==> src/rtl/fetch_ctrl_if.sv <==
// Fetch-control handshake bundle: hazard/redirect inputs, imem request/ack, pipeline enables and counters.
// The master side is the fetch controller; the slave side is the surrounding pipeline and memory.
interface fetch_ctrl_if;
  logic        PCSrcE;
  logic        StallReq;
  logic        imem_ack;
  logic        imem_req;
  logic        PCEnF;
  logic        EnD;
  logic        FlushD;
  logic        fetch_err;
  logic [15:0] fetch_cnt;
  logic [7:0]  flush_cnt;

  modport master (
    input  PCSrcE, StallReq, imem_ack,
    output imem_req, PCEnF, EnD, FlushD, fetch_err, fetch_cnt, flush_cnt
  );

  modport slave (
    output PCSrcE, StallReq, imem_ack,
    input  imem_req, PCEnF, EnD, FlushD, fetch_err, fetch_cnt, flush_cnt
  );
endinterface

==> src/rtl/fetch_ctrl.sv <==
// Fetch controller: boot delay, imem request sequencing, redirect/stall handling, ack-timeout trap.
// Latency: enables are zero-latency decodes of state+inputs; imem_req is a pure state decode.
// Backpressure: StallReq or a redirect parks the fetch in HOLD (request dropped) until it may resume.
module fetch_ctrl #(
  parameter int BOOT_CYCLES = 2,
  parameter int ACK_TIMEOUT = 16
) (
  input logic         clk,
  input logic         rst,
  fetch_ctrl_if.master bus
);

  typedef enum logic [1:0] {BOOT, REQ, HOLD, ERR} state_t;

  localparam logic [3:0] BOOT_LAST = 4'(BOOT_CYCLES - 1);
  localparam logic [7:0] TO_LAST   = 8'(ACK_TIMEOUT - 1);

  state_t      state, stateNxt;
  logic [3:0]  bootCnt, bootCntNxt;
  logic [7:0]  toCnt, toCntNxt;
  logic [15:0] fetchCnt;
  logic [7:0]  flushCnt;
  logic        pcEn, capEn, flush;

  always_ff @(posedge clk or negedge rst) begin
    if (!rst) begin
      state   <= BOOT;
      bootCnt <= '0;
      toCnt   <= '0;
    end else begin
      state   <= stateNxt;
      bootCnt <= bootCntNxt;
      toCnt   <= toCntNxt;
    end
  end

  always_comb begin
    stateNxt   = state;
    bootCntNxt = bootCnt;
    toCntNxt   = '0;
    pcEn       = 1'b0;
    capEn      = 1'b0;
    flush      = 1'b0;
    case (state)
      BOOT: begin
        if (bootCnt == BOOT_LAST) begin
          stateNxt   = REQ;
          bootCntNxt = '0;
        end else begin
          bootCntNxt = bootCnt + 4'd1;
        end
      end
      REQ: begin
        // Redirect beats stall beats ack; an ack arriving with a redirect is dropped.
        if (bus.PCSrcE) begin
          pcEn     = 1'b1;
          flush    = 1'b1;
          stateNxt = HOLD;
        end else if (bus.StallReq) begin
          stateNxt = HOLD;
        end else if (bus.imem_ack) begin
          pcEn  = 1'b1;
          capEn = 1'b1;
        end else if (toCnt == TO_LAST) begin
          stateNxt = ERR;
        end else begin
          toCntNxt = toCnt + 8'd1;
        end
      end
      HOLD: begin
        if (bus.PCSrcE) begin
          pcEn  = 1'b1;
          flush = 1'b1;
        end else if (!bus.StallReq) begin
          stateNxt = REQ;
        end
      end
      ERR: begin
        stateNxt = ERR;
      end
      default: begin
        stateNxt = BOOT;
      end
    endcase
  end

  always_ff @(posedge clk or negedge rst) begin
    if (!rst) begin
      fetchCnt <= '0;
      flushCnt <= '0;
    end else begin
      if (capEn) fetchCnt <= fetchCnt + 16'd1;
      if (flush && (flushCnt != 8'hFF)) flushCnt <= flushCnt + 8'd1;
    end
  end

  assign bus.imem_req  = (state == REQ);
  assign bus.PCEnF     = pcEn;
  assign bus.EnD       = capEn;
  assign bus.FlushD    = flush;
  assign bus.fetch_err = (state == ERR);
  assign bus.fetch_cnt = fetchCnt;
  assign bus.flush_cnt = flushCnt;

endmodule

==> src/flat_wrapper.sv <==
// flat-port wrapper written by rule: the top's interface ports become plain ports
module fetch_ctrl_flat 
#(
  parameter int BOOT_CYCLES = 2,
  parameter int ACK_TIMEOUT = 16
)
  (clk, rst, bus_PCSrcE, bus_StallReq, bus_imem_ack, bus_imem_req, bus_PCEnF, bus_EnD, bus_FlushD, bus_fetch_err, bus_fetch_cnt, bus_flush_cnt);
  fetch_ctrl_if bus_i ();
  input logic clk;
  input logic rst;
  input wire logic [$bits(bus_i.PCSrcE)-1:0] bus_PCSrcE;
  input wire logic [$bits(bus_i.StallReq)-1:0] bus_StallReq;
  input wire logic [$bits(bus_i.imem_ack)-1:0] bus_imem_ack;
  output wire logic [$bits(bus_i.imem_req)-1:0] bus_imem_req;
  output wire logic [$bits(bus_i.PCEnF)-1:0] bus_PCEnF;
  output wire logic [$bits(bus_i.EnD)-1:0] bus_EnD;
  output wire logic [$bits(bus_i.FlushD)-1:0] bus_FlushD;
  output wire logic [$bits(bus_i.fetch_err)-1:0] bus_fetch_err;
  output wire logic [$bits(bus_i.fetch_cnt)-1:0] bus_fetch_cnt;
  output wire logic [$bits(bus_i.flush_cnt)-1:0] bus_flush_cnt;
  assign bus_i.PCSrcE = bus_PCSrcE;
  assign bus_i.StallReq = bus_StallReq;
  assign bus_i.imem_ack = bus_imem_ack;
  assign bus_imem_req = bus_i.imem_req;
  assign bus_PCEnF = bus_i.PCEnF;
  assign bus_EnD = bus_i.EnD;
  assign bus_FlushD = bus_i.FlushD;
  assign bus_fetch_err = bus_i.fetch_err;
  assign bus_fetch_cnt = bus_i.fetch_cnt;
  assign bus_flush_cnt = bus_i.flush_cnt;
  fetch_ctrl #(.BOOT_CYCLES(BOOT_CYCLES), .ACK_TIMEOUT(ACK_TIMEOUT)) u_core (.clk(clk), .rst(rst), .bus(bus_i));
endmodule
==> config.mk <==
export PLATFORM = ihp-sg13g2
export DESIGN_NAME = fetch_ctrl_flat
export DESIGN_NICKNAME = d
export VERILOG_FILES = /design/src/rtl/fetch_ctrl_if.sv /design/src/rtl/fetch_ctrl.sv /design/src/flat_wrapper.sv
export SDC_FILE = /design/constraint.sdc
export NUM_CORES = 1
export LEC_CHECK = 0
export ABC_AREA = 1
export BUFFER_PORTS_ARGS = -buffer_cell sg13g2_buf_4
export CORE_MARGIN = 25
export CORE_UTILIZATION = 50
export DETAILED_ROUTE_END_ITERATION = 8
export PLACE_DENSITY = 0.8
export SYNTH_ARGS = -nofsm -noshare
export SYNTH_HDL_FRONTEND = slang
export SYNTH_SLANG_ARGS = --single-unit
==> constraint.sdc <==
create_clock -name clk -period 3.7 [get_ports clk]
set_input_delay 0.185 -clock clk [delete_from_list [all_inputs] [get_ports clk]]
set_output_delay 0.185 -clock clk [all_outputs]
set_load 0.02 [all_outputs]
# Yosys cells after proc, flatten, opt, wreduce, memory -nomap -nowiden
# Cells that the tools add are included.
# W data, S select, Z words.
[word_totals]
regBits = 38
in_bits = 5
output_inout_bits = 29
[classes]
addsub = 4
n_eq_ne = 11
n_mux = 22
reduce_logical = 4
[op_table]
columns = ["cell", "n"]
rows = [
  ["$mux W8", 5],
  ["$add A16 B1 Y16 const B", 1],
  ["$add A8 B1 Y8 const B", 2],
  ["$mux W2", 7],
  ["$eq A8 B4 Y1 const B", 1],
  ["$ne A8 B8 Y1 const B", 1],
  ["$pmux W2 S4", 1],
  ["$mux W1", 7],
  ["$reduce_and A5 Y1", 1],
  ["$add A4 B1 Y4 const B", 1],
  ["$eq A2 B2 Y1 const B", 2],
  ["$eq A4 B1 Y1 const B", 1],
  ["$mux W4", 1],
  ["$ne A2 B2 Y1 const B", 2],
  ["$ne A4 B3 Y1 const B", 1],
  ["$ne A4 B4 Y1 const B", 1],
  ["$eq A2 B1 Y1 const B", 1],
  ["$logic_not A2 Y1", 1],
  ["$ne A2 B1 Y1 const B", 1],
  ["$pmux W1 S2", 1],
  ["$reduce_or A2 Y1", 1],
  ["$logic_and A1 B1 Y1", 1],
]

# Longest topological paths before layout
# Gate-level depths: netlist of the first run.
[logic_depth]
ltp_word = 6
mapped_depth = 14

# Worst setup path after synthesis of the first run
# No wires, ideal clock.
[synth_timing]
path_kind = "reg-to-reg"
start = "register u_core.state[0]"
end = "register u_core.fetchCnt[15] (netlist: u_core.bus.fetch_cnt[15])"
setup_time_ps = 124
t_arrival_ps = 1366
setup_slack_ps = 2210
path_stages_with_launch = 9
n_path_buf = 0
cell_sequence = "dfrbpq_1 inv_4 nor2_2 nand3_1 nor3_2 nand4_1 nor3_2 nand4_1 xnor2_1"
[synth_via]
elab_chain_cells = 2
[synth_rtl]
columns = ["item", "line", "rtl"]
rows = [
  ["start: declaration", "fetch_ctrl.sv:18", "state_t state, stateNxt;"],
  ["start signal: assignment", "fetch_ctrl.sv:31", "state <= stateNxt;"],
  ["$eq A2 B1 Y1", "-", ""],
  ["named net bus_imem_req", "flat_wrapper.sv:14", "output wire logic [$bits(bus_i.imem_req)-1:0] bus_imem_req;"],
  ["$mux W1", "fetch_ctrl.sv:44", "case (state)"],
  ["end signal: assignment", "fetch_ctrl.sv:92", "if (capEn) fetchCnt <= fetchCnt + 16'd1;"],
  ["end: declaration", "fetch_ctrl.sv:21", "logic [15:0] fetchCnt;"],
]
# The timed path passes the listed nets, and every way through them passes these cells.
# A chain may end at the register's enable or synchronous reset.

# Final worst setup path of the first run
[layout_timing]
start = "register u_core.state[0]"
end = "register u_core.fetchCnt[15] (netlist: u_core.bus.fetch_cnt[15])"
[layout_via]
elab_chain_cells = 2
[layout_rtl]
columns = ["item", "line"]
rows = [
  ["$eq A2 B1 Y1", "fetch_ctrl.sv:44"],
  ["$mux W1", "fetch_ctrl.sv:44"],
]
# No other way between the ends.

==> results of run 1 <==
## where the power goes
part	internal [mW]	total, mW	switching [mW]
Clock	0.0905	0.177	0.0860
Sequential	0.660	0.709	0.0487
Combinational	0.121	0.247	0.126
## worst paths after layout
kind,from,to,slack (ps),cells past startpoint
setup reg to reg,u_core.state[0],u_core.bus.fetch_cnt[15],2040,8
setup / recovery,u_core.state[0],u_core.bus.fetch_cnt[15],2040,8
min in group clk,bus_PCSrcE,u_core.bus.flush_cnt[7],220,3
hold / removal,rst,u_core.bus.fetch_cnt[5],150,1
max in group asynchronous,rst,u_core.bus.flush_cnt[6],3090,3
hold reg to reg,u_core.toCnt[0],u_core.toCnt[0],280,1
## Yosys cell counts
cell type / count
xnor2_1: 15
dfrbpq_1: 38
nor2_2: 1
a21oi_1: 6
nand2b_1: 1
nor2b_1: 8
nand4_1: 3
inv_4: 1
nand2_1: 22
inv_1: 24
nor3_2: 3
nand3_1: 10
a22oi_1: 1
o21ai_1: 6
nor3_1: 8
and3_1: 1
nor2_1: 19
nand3b_1: 1
xor2_1: 5
nor4_1: 1
## cell type report
type | count | area [µm²]
Clock buffer | 9 | 130.6
Clock inverter | 2 | 10.89
Fill cell | 309 | 2137
Inverter | 25 | 141.5
Multi-Input combinational cell | 111 | 1081
Sequential cell | 38 | 1862
Timing Repair Buffer | 38 | 515.3
## flip-flops by register name (all words and copies together), names as in the netlist
name	cells
u_core.bus.flush_cnt	8
u_core.bus.fetch_cnt	16
u_core.bootCnt	4
u_core.state	2
u_core.toCnt	8
## kinds of logic (layout without fill, tap and decap cells)
family,Yosys count,count (layout),synth area share [%]
simple gates,78,78,21.76
flops,38,38,60.35
buf+inv,25,74,4.588
xor+xnor,20,20,9.412
compound gates,13,13,3.881
## layer usage
| layer | wire (µm) | vias up |
|---|---|---|
| Metal1 | - | 678 |
| Metal2 | 2700 | 521 |
| Metal3 | 2154 | 9 |
| Metal4 | 34 | 0 |
| Metal5 | 0 | - |
==> impl_metrics.env, run 1 <==
export IMPL_drtIter0Drc=68
export IMPL_cp_start_kind="flip-flop"
export IMPL_synthesis_nets=179
export IMPL_portBuffers=33
export IMPL_syn_area_per_cell_um2=17.73
export IMPL_clk_pin_slew_ps=40
export IMPL_placed_area_um2=3600
export IMPL_final_nets=228
export IMPL_critical_path_class="reg -> reg"
export IMPL_layout_drive_gt1_share_pct=21.08
export IMPL_maxCapViolCount=0
export IMPL_grt_pass1_vias=1292
export IMPL_cts_tree="done"
export IMPL_path_buf_inv=1
export IMPL_synthCells=174
export IMPL_yosysWarnings=1
export IMPL_ys_seq_area_share_pct=60.35
export IMPL_critPathRequiredTime_ps=3810
export IMPL_hold_path_class="in -> async"
export IMPL_syn_cell_area_um2=3084
export IMPL_grt_busiest_layer="Metal2"
export IMPL_grt_use_metal4_pct=0
export IMPL_n_tap_cell=0
export IMPL_fin_ws_ps=2045
export IMPL_critPathCaptureType="flip-flop"
export IMPL_rsz0062_at_grt="no"
export IMPL_ant_nets=0
export IMPL_cts_resized_gates=0
export IMPL_p_per_area_nw_per_um2=302.6
export IMPL_hold_viol_final=0
export IMPL_drv_fanout=0
export IMPL_post_place_ws_ps=2027
export IMPL_vias=1208
export IMPL_place_hpwl_mm=4.022
export IMPL_tns_ps=0
export IMPL_holdWs_ps=154.3
export IMPL_post_route_util_pct=63.64
export IMPL_p_total_mw=1.132
export IMPL_antenna_cells=0
export IMPL_power_static_leakage_nw=153.7
export IMPL_finalSetupViolCount=0
export IMPL_yosys_register_bits=38
export IMPL_viasPerCell=5.417
export IMPL_ys_types=20
export IMPL_htreeDepth=3
export IMPL_max_slew_margin_pct=89.10
export IMPL_overflow=0
export IMPL_max_stage_delay_ps=270
export IMPL_antenna_found_initial=0
export IMPL_cp_top_family="simple AND/OR/NAND/NOR gates"
export IMPL_crit_slowest_cell="nand3_1"
export IMPL_core_area_um2=5879
export IMPL_final_common_cell="buf_4"
export IMPL_grt_pass1_wl_mm=7.891
export IMPL_dr_pass1_iters=4
export IMPL_place_inst=212
export IMPL_grt_usage_pct=4.473
export IMPL_numCtsBuffers=9
export IMPL_start_util_pct=52.47
export IMPL_post_cts_setup_buffers=0
export IMPL_final_area_um2=3741
export IMPL_peakVddDrop_v=0.003007
export IMPL_synth_largest_area_cell="dfrbpq_1"
export IMPL_wl_per_cell_um=21.92
export IMPL_fmax_mhz=604.1
export IMPL_yosys_area_top_type_share_pct=60.35
export IMPL_outcome="finished, final reports clean"
export IMPL_skew_ps=5.192
export IMPL_clockRootBuffer="buf_4"
export IMPL_fin_crit_ps=1655
export IMPL_num_rows=20
export IMPL_worst_ep_arrival_time_ps=1760
export IMPL_holdBufCountCts=0
export IMPL_top_level_ports=34
export IMPL_worstSkewPairLatency_ps=230
export IMPL_yosys_top_cells_area="dfrbpq_1 (60%), xnor2_1 (7.1%), nand2_1 (5.2%)"
export IMPL_gp_congestion=0.5049
export IMPL_fin_crit_sh_pct=44.74
export IMPL_crit_fanout=6
export IMPL_slew_violations=0
export IMPL_dieArea_um2=16520
export IMPL_numClockSinks=38
export IMPL_route_detailed_drc=0
export IMPL_grt_use_metal2_pct=10.78
export IMPL_layout_common_cells="buf_4 (42), dfrbpq_1 (38), inv_1 (26)"
export IMPL_grt_start_max_net_pins=9
export IMPL_gr_usage_metal3_pct=7.463
export IMPL_area_growth_syn_to_layout_pct=21.29
export IMPL_cp_cell_sequence="inv_4 -> nor2_2 -> nand3_1 -> nor3_2 -> nand4_1 -> nor3_2 -> nand4_1 -> xnor2_1"
export IMPL_worstMarginPinSlew_ps=273.3
export IMPL_die_w_um=128.5
export IMPL_cts_buffer_depth=2
export IMPL_die_h_um=128.5
export IMPL_layout_cells_non_filler=223
export IMPL_routed_wirelength_mm=4.889
Note: power is estimated with default switching activity, not from simulation.
==> inputs of run 2 (changes only) <==
==> constraint.sdc (replaced) <==
create_clock -name clk -period 1.6 [get_ports clk]
set_input_delay 0.08 -clock clk [delete_from_list [all_inputs] [get_ports clk]]
set_output_delay 0.08 -clock clk [all_outputs]
set_load 0.02 [all_outputs]
==> run 2 against run 1 <==
Worst setup slack got worse by 1900 ps. Sequential share of layout area shrank 0.31 points. Die area stayed put. Non-clock buffer count is 3 higher. Utilization up 0.40 points. Clock-buffer cell count unchanged. Final area is 0.63% higher. Largest cell class unchanged.
==> impl_metrics.env, run 2 (synthesis results as in run 1) <==
export IMPL_outcome="finished, final reports clean"
export IMPL_place_hpwl_mm=4.224
export IMPL_skew_ps=4.216
export IMPL_ant_nets=0
export IMPL_numCtsBuffers=9
export IMPL_p_per_area_nw_per_um2=701.0
export IMPL_wl_metal2_mm=3.109
export IMPL_max_stage_delay_ps=220
export IMPL_critPathCaptureType="flip-flop"
export IMPL_layout_cells_non_filler=226
export IMPL_start_util_pct=52.47
export IMPL_route_detailed_drc=0
export IMPL_grt_usage_pct=4.825
export IMPL_final_common_cell="buf_4"
export IMPL_holdBufCountCts=0
export IMPL_routed_wirelength_mm=5.305
export IMPL_n_tap_cell=0
export IMPL_clockRootBuffer="buf_4"
export IMPL_area_growth_syn_to_layout_pct=22.06
export IMPL_grt_pass1_vias=1316
export IMPL_place_inst=215
export IMPL_grt_pass1_wl_mm=8.460
export IMPL_grt_start_max_net_pins=9
export IMPL_fmax_mhz=705.2
export IMPL_drv_fanout=0
export IMPL_route_metal3_wl_mm=2.133
export IMPL_critPathRequiredTime_ps=1710
export IMPL_cp_start_kind="flip-flop"
export IMPL_numClockSinks=38
export IMPL_slew_violations=0
export IMPL_cts_resized_gates=0
export IMPL_fin_crit_sh_pct=88.63
export IMPL_cts_tree="done"
export IMPL_dr_pass1_iters=4
export IMPL_core_area_um2=5879
export IMPL_hold_viol_final=0
export IMPL_rsz0062_at_grt="no"
export IMPL_top_level_ports=34
export IMPL_gp_congestion=0.4915
export IMPL_wl_per_cell_um=23.47
export IMPL_viasPerCell=5.456
export IMPL_drtIter0Drc=70
export IMPL_cts_buffer_depth=2
export IMPL_layout_common_cells="buf_4 (42), dfrbpq_1 (38), inv_1 (26)"
export IMPL_critical_path_class="reg -> reg"
export IMPL_largest_reg_flops=16
export IMPL_finalSetupViolCount=0
export IMPL_crit_fanout=5
export IMPL_peakVddDrop_v=0.009073
export IMPL_worstMarginPinSlew_ps=259.9
export IMPL_hold_path_class="in -> async"
export IMPL_r2r_setup_slack_ps=180
export IMPL_layout_drive_gt1_share_pct=21.24
export IMPL_antenna_cells=0
export IMPL_final_nets=231
export IMPL_tns_ps=0
export IMPL_post_cts_setup_buffers=0
export IMPL_rr_worst_depth=8
export IMPL_antenna_found_initial=0
export IMPL_overflow=0
export IMPL_dieArea_um2=16520
export IMPL_cp_cell_sequence="inv_4 -> nor2_2 -> nand3_1 -> nor3_2 -> nand4_1 -> nor3_2 -> nand4_1 -> xnor2_1"
export IMPL_die_w_um=128.5
export IMPL_fill_cells=303
export IMPL_worstSkewPairLatency_ps=220
export IMPL_worst_ep_arrival_time_ps=1520
export IMPL_max_slew_margin_pct=89.64
export IMPL_clk_pin_slew_ps=40
export IMPL_htreeDepth=3
export IMPL_power_static_leakage_nw=153.7
export IMPL_num_rows=20
export IMPL_crit_slowest_cell="dfrbpq_1"
export IMPL_maxCapViolCount=0
export IMPL_die_h_um=128.5
export IMPL_vias=1233
export IMPL_fin_crit_ps=1418
export IMPL_route_metal4_wl_um=62
export IMPL_portBuffers=33
[run 2: changes by cell type in the layout (fill, tap and decap cells not counted), sizes merged]
cell  delta
buf      +3
[run 2: path summary, 6_finish.rpt]
kind                                       from                       end
worst max-delay path            u_core.state[0]  u_core.bus.fetch_cnt[15]
worst min-delay path                        rst  u_core.bus.fetch_cnt[10]
worst max register to register  u_core.state[0]  u_core.bus.fetch_cnt[15]
worst min register to register  u_core.toCnt[0]           u_core.toCnt[0]
max in group asynchronous                   rst         u_core.bootCnt[1]
min in group clk                   bus_StallReq           u_core.state[0]
[run 2: where the power goes]
part	total [mW]	internal, mW	switching (mW)
Sequential	1.64	1.53	0.116
Clock	0.416	0.209	0.206
Combinational	0.582	0.282	0.299
Total	2.64	2.02	0.621
[run 2: cell type report]
cell class	instances	area [µm²]	area share (%)
Sequential cell	38	1862	49.45
Clock buffer	9	130.6	3.470
Timing Repair Buffer	41	538.9	14.31
Multi-Input combinational cell	111	1081	28.72
Inverter	25	141.5	3.759
Clock inverter	2	10.89	0.2892
[run 2: worst max-delay path, delay by kind of cell (launching register included)]
family,cells,cell delay [ps]
flops,1,220
xor+xnor,1,110
simple gates,6,910
buf+inv,1,50
[run 2: through the flow]
step	utilization [%]	power, mW	hold slack [ps]	area, µm²	setup WS, ps
floorplan	-	1.945	177.0	3084	110.0
global placement	61.64	2.231	258.6	3623	265.9
detailed placement	61.64	2.254	263.8	3623	173.6
CTS	64.04	2.673	57.42	3765	170.9
global route	64.04	2.781	43.05	3765	60.22
finish	64.04	2.639	60.76	3765	181.9
[run 2: per-layer routing]
layer	global-route usage, %	part of all wire (%)
Metal2	13.23	59
Metal3	6.823	40
Metal4	0	1.2
Metal5	0	0
==> inputs of run 3 (changes only) <==
--- a/config.mk
+++ b/config.mk
@@ -7,10 +7,12 @@
 export LEC_CHECK = 0
 export ABC_AREA = 1
 export BUFFER_PORTS_ARGS = -buffer_cell sg13g2_buf_4
+export CELL_PAD_IN_SITES_DETAIL_PLACEMENT = 2
+export CELL_PAD_IN_SITES_GLOBAL_PLACEMENT = 2
 export CORE_MARGIN = 25
-export CORE_UTILIZATION = 50
+export CORE_UTILIZATION = 36
 export DETAILED_ROUTE_END_ITERATION = 8
-export PLACE_DENSITY = 0.8
+export PLACE_DENSITY = 0.84
 export SYNTH_ARGS = -nofsm -noshare
 export SYNTH_HDL_FRONTEND = slang
 export SYNTH_SLANG_ARGS = --single-unit
==> run 3 against run 2 <==
Final area hardly changed. Maximum frequency rose by 0.28%. Die area rose by 23%. Worst setup slack improved by 3.9 ps. Clock skew is 3.1 ps higher. Global-route usage is 0.51 points lower. First-iteration DRC count down 50%. Sequential share of layout area about the same. Utilization fell by 19 points. Critical path depth unchanged. Critical endpoint unchanged.
==> impl_metrics.env, run 3 (synthesis results as in run 1) <==
export IMPL_outcome="finished, final reports clean"
export IMPL_cts_resized_gates=0
export IMPL_clk_pin_slew_ps=40
export IMPL_cts_buffer_depth=2
export IMPL_crit_slowest_cell="dfrbpq_1"
export IMPL_final_nets=231
export IMPL_die_w_um=142.6
export IMPL_num_rows=24
export IMPL_power_static_leakage_nw=302.8
export IMPL_maxCapViolCount=0
export IMPL_numClockSinks=38
export IMPL_worst_ep_arrival_time_ps=1520
export IMPL_hold_path_class="in -> async"
export IMPL_numCtsBuffers=9
export IMPL_swShare_pct=23.95
export IMPL_tns_ps=0
export IMPL_routed_wirelength_mm=5.815
export IMPL_cp_cell_sequence="inv_4 -> nor2_2 -> nand3_1 -> nor3_2 -> nand4_1 -> nor3_2 -> nand4_1 -> xnor2_1"
export IMPL_grt_start_max_net_pins=9
export IMPL_slew_violations=0
export IMPL_clkPwrFrac_pct=16.1
export IMPL_gp_congestion=0.4826
export IMPL_viasPerCell=5.686
export IMPL_core_area_um2=8317
export IMPL_max_slew_margin_pct=90.47
export IMPL_antenna_cells=0
export IMPL_drtIter0Drc=35
export IMPL_top_level_ports=34
export IMPL_cts_tree="done"
export IMPL_area_growth_syn_to_layout_pct=22.00
export IMPL_htreeDepth=3
export IMPL_critPathRequiredTime_ps=1710
export IMPL_portBuffers=33
export IMPL_rr_worst_depth=8
export IMPL_p_per_area_nw_per_um2=705.1
export IMPL_p_total_mw=2.653
export IMPL_fin_crit_ps=1414
export IMPL_regArea_um2=1862
export IMPL_crit_fanout=5
export IMPL_layout_drive_gt1_share_pct=20.80
export IMPL_critPathCaptureType="flip-flop"
export IMPL_grt_usage_pct=4.319
export IMPL_critical_path_class="reg -> reg"
export IMPL_die_h_um=142.6
export IMPL_final_common_cell="buf_4"
export IMPL_skew_ps=7.364
export IMPL_peakVddDrop_v=0.005445
export IMPL_largest_reg_flops=16
export IMPL_layout_common_cells="buf_4 (42), dfrbpq_1 (38), inv_1 (26)"
export IMPL_n_tap_cell=0
export IMPL_dr_pass1_iters=3
export IMPL_max_stage_delay_ps=230
export IMPL_grt_pass1_vias=1448
export IMPL_fin_crit_sh_pct=88.38
export IMPL_start_util_pct=37.09
export IMPL_fill_cells=526
export IMPL_overflow=0
export IMPL_worstMarginPinSlew_ps=238.9
export IMPL_fmax_mhz=707.1
export IMPL_grt_pass1_wl_mm=9.417
export IMPL_seq_power_share_pct=61.8
export IMPL_route_detailed_drc=0
export IMPL_finalSetupViolCount=0
export IMPL_post_cts_setup_buffers=0
export IMPL_clockRootBuffer="buf_4"
export IMPL_power_switching_mw=0.6356
export IMPL_cp_start_kind="flip-flop"
export IMPL_dieArea_um2=20320
export IMPL_holdBufCountCts=0
export IMPL_vias=1285
export IMPL_internal_power_mw=2.018
export IMPL_drv_fanout=0
export IMPL_combinationalPowerShare_pct=22.1
export IMPL_worstSkewPairLatency_ps=230
export IMPL_antenna_found_initial=0
export IMPL_hold_viol_final=0
export IMPL_wl_per_cell_um=25.73
export IMPL_rsz0062_at_grt="no"
export IMPL_multi_input_area_um2=1081
export IMPL_place_hpwl_mm=4.646
export IMPL_ant_nets=0
run 3: cell types whose count changed in the layout (fill, tap and decap cells not counted):
| cell | before | now |
|---|---|---|
| buf_2 | 1 | 0 |
| buf_1 | 7 | 8 |
run 3: critical path: cells and delay by family, from the launching register on:
family | cells | cell delay [ps]
buffers and inverters | 1 | 50
and+or+nand+nor | 6 | 910
xor gates and xnor gates | 1 | 120
DFF | 1 | 230
run 3: worst paths after layout:
check	slack (ps)	end	startpoint
max	190	u_core.bus.fetch_cnt[15]	u_core.state[0]
min	50	u_core.bus.flush_cnt[0]	rst
max reg2reg	190	u_core.bus.fetch_cnt[15]	u_core.state[0]
min reg2reg	270	u_core.toCnt[0]	u_core.toCnt[0]
max in group asynchronous	1050	u_core.bootCnt[3]	rst
min in group clk	130	u_core.state[0]	bus_StallReq
run 3: layout make-up:
type / count / area share [%]
flip-flops and latches: 38 / 49.47
multi-input cells: 111 / 28.74
repair buffers: 41 / 14.27
inverters: 25 / 3.761
clock buffers: 9 / 3.472
clock inverters: 2 / 0.2893
run 3: routing by layer:
| metal | global-route usage (%) | part of all wire (%) | wire length [µm] |
|---|---|---|---|
| Metal2 | 11.68 | 60 | 3486 |
| Metal4 | 0 | 0.15 | 9 |
| Metal3 | 6.261 | 40 | 2319 |
| Metal5 | 0 | 0 | 0 |
run 3: stage by stage:
| step | hold slack, ps | cell area, µm² | setup slack (ps) | instances | utilization, % |
|---|---|---|---|---|---|
| final | 53.78 | 3763 | 185.9 | 226 | 45.24 |
| after global routing | 22.56 | 3763 | 25.79 | 226 | 45.24 |
| after CTS | 42.71 | 3763 | 164.2 | 226 | 45.24 |
| after detailed placement | 261.5 | 3622 | 190.2 | 215 | 43.54 |
| after global placement | 257.7 | 3622 | 253.9 | 215 | 43.54 |
| after floorplan | 177.0 | 3084 | 110.0 | 174 | - |
run 3: power groups by stage:
stage	logic (mW)	clock network [mW]	registers, mW
detailed placement	0.598	0	1.66
finish	0.585	0.428	1.64
floorplan	0.254	0	1.69
CTS	0.603	0.447	1.64
global placement	0.591	0	1.65
global route	0.650	0.490	1.66
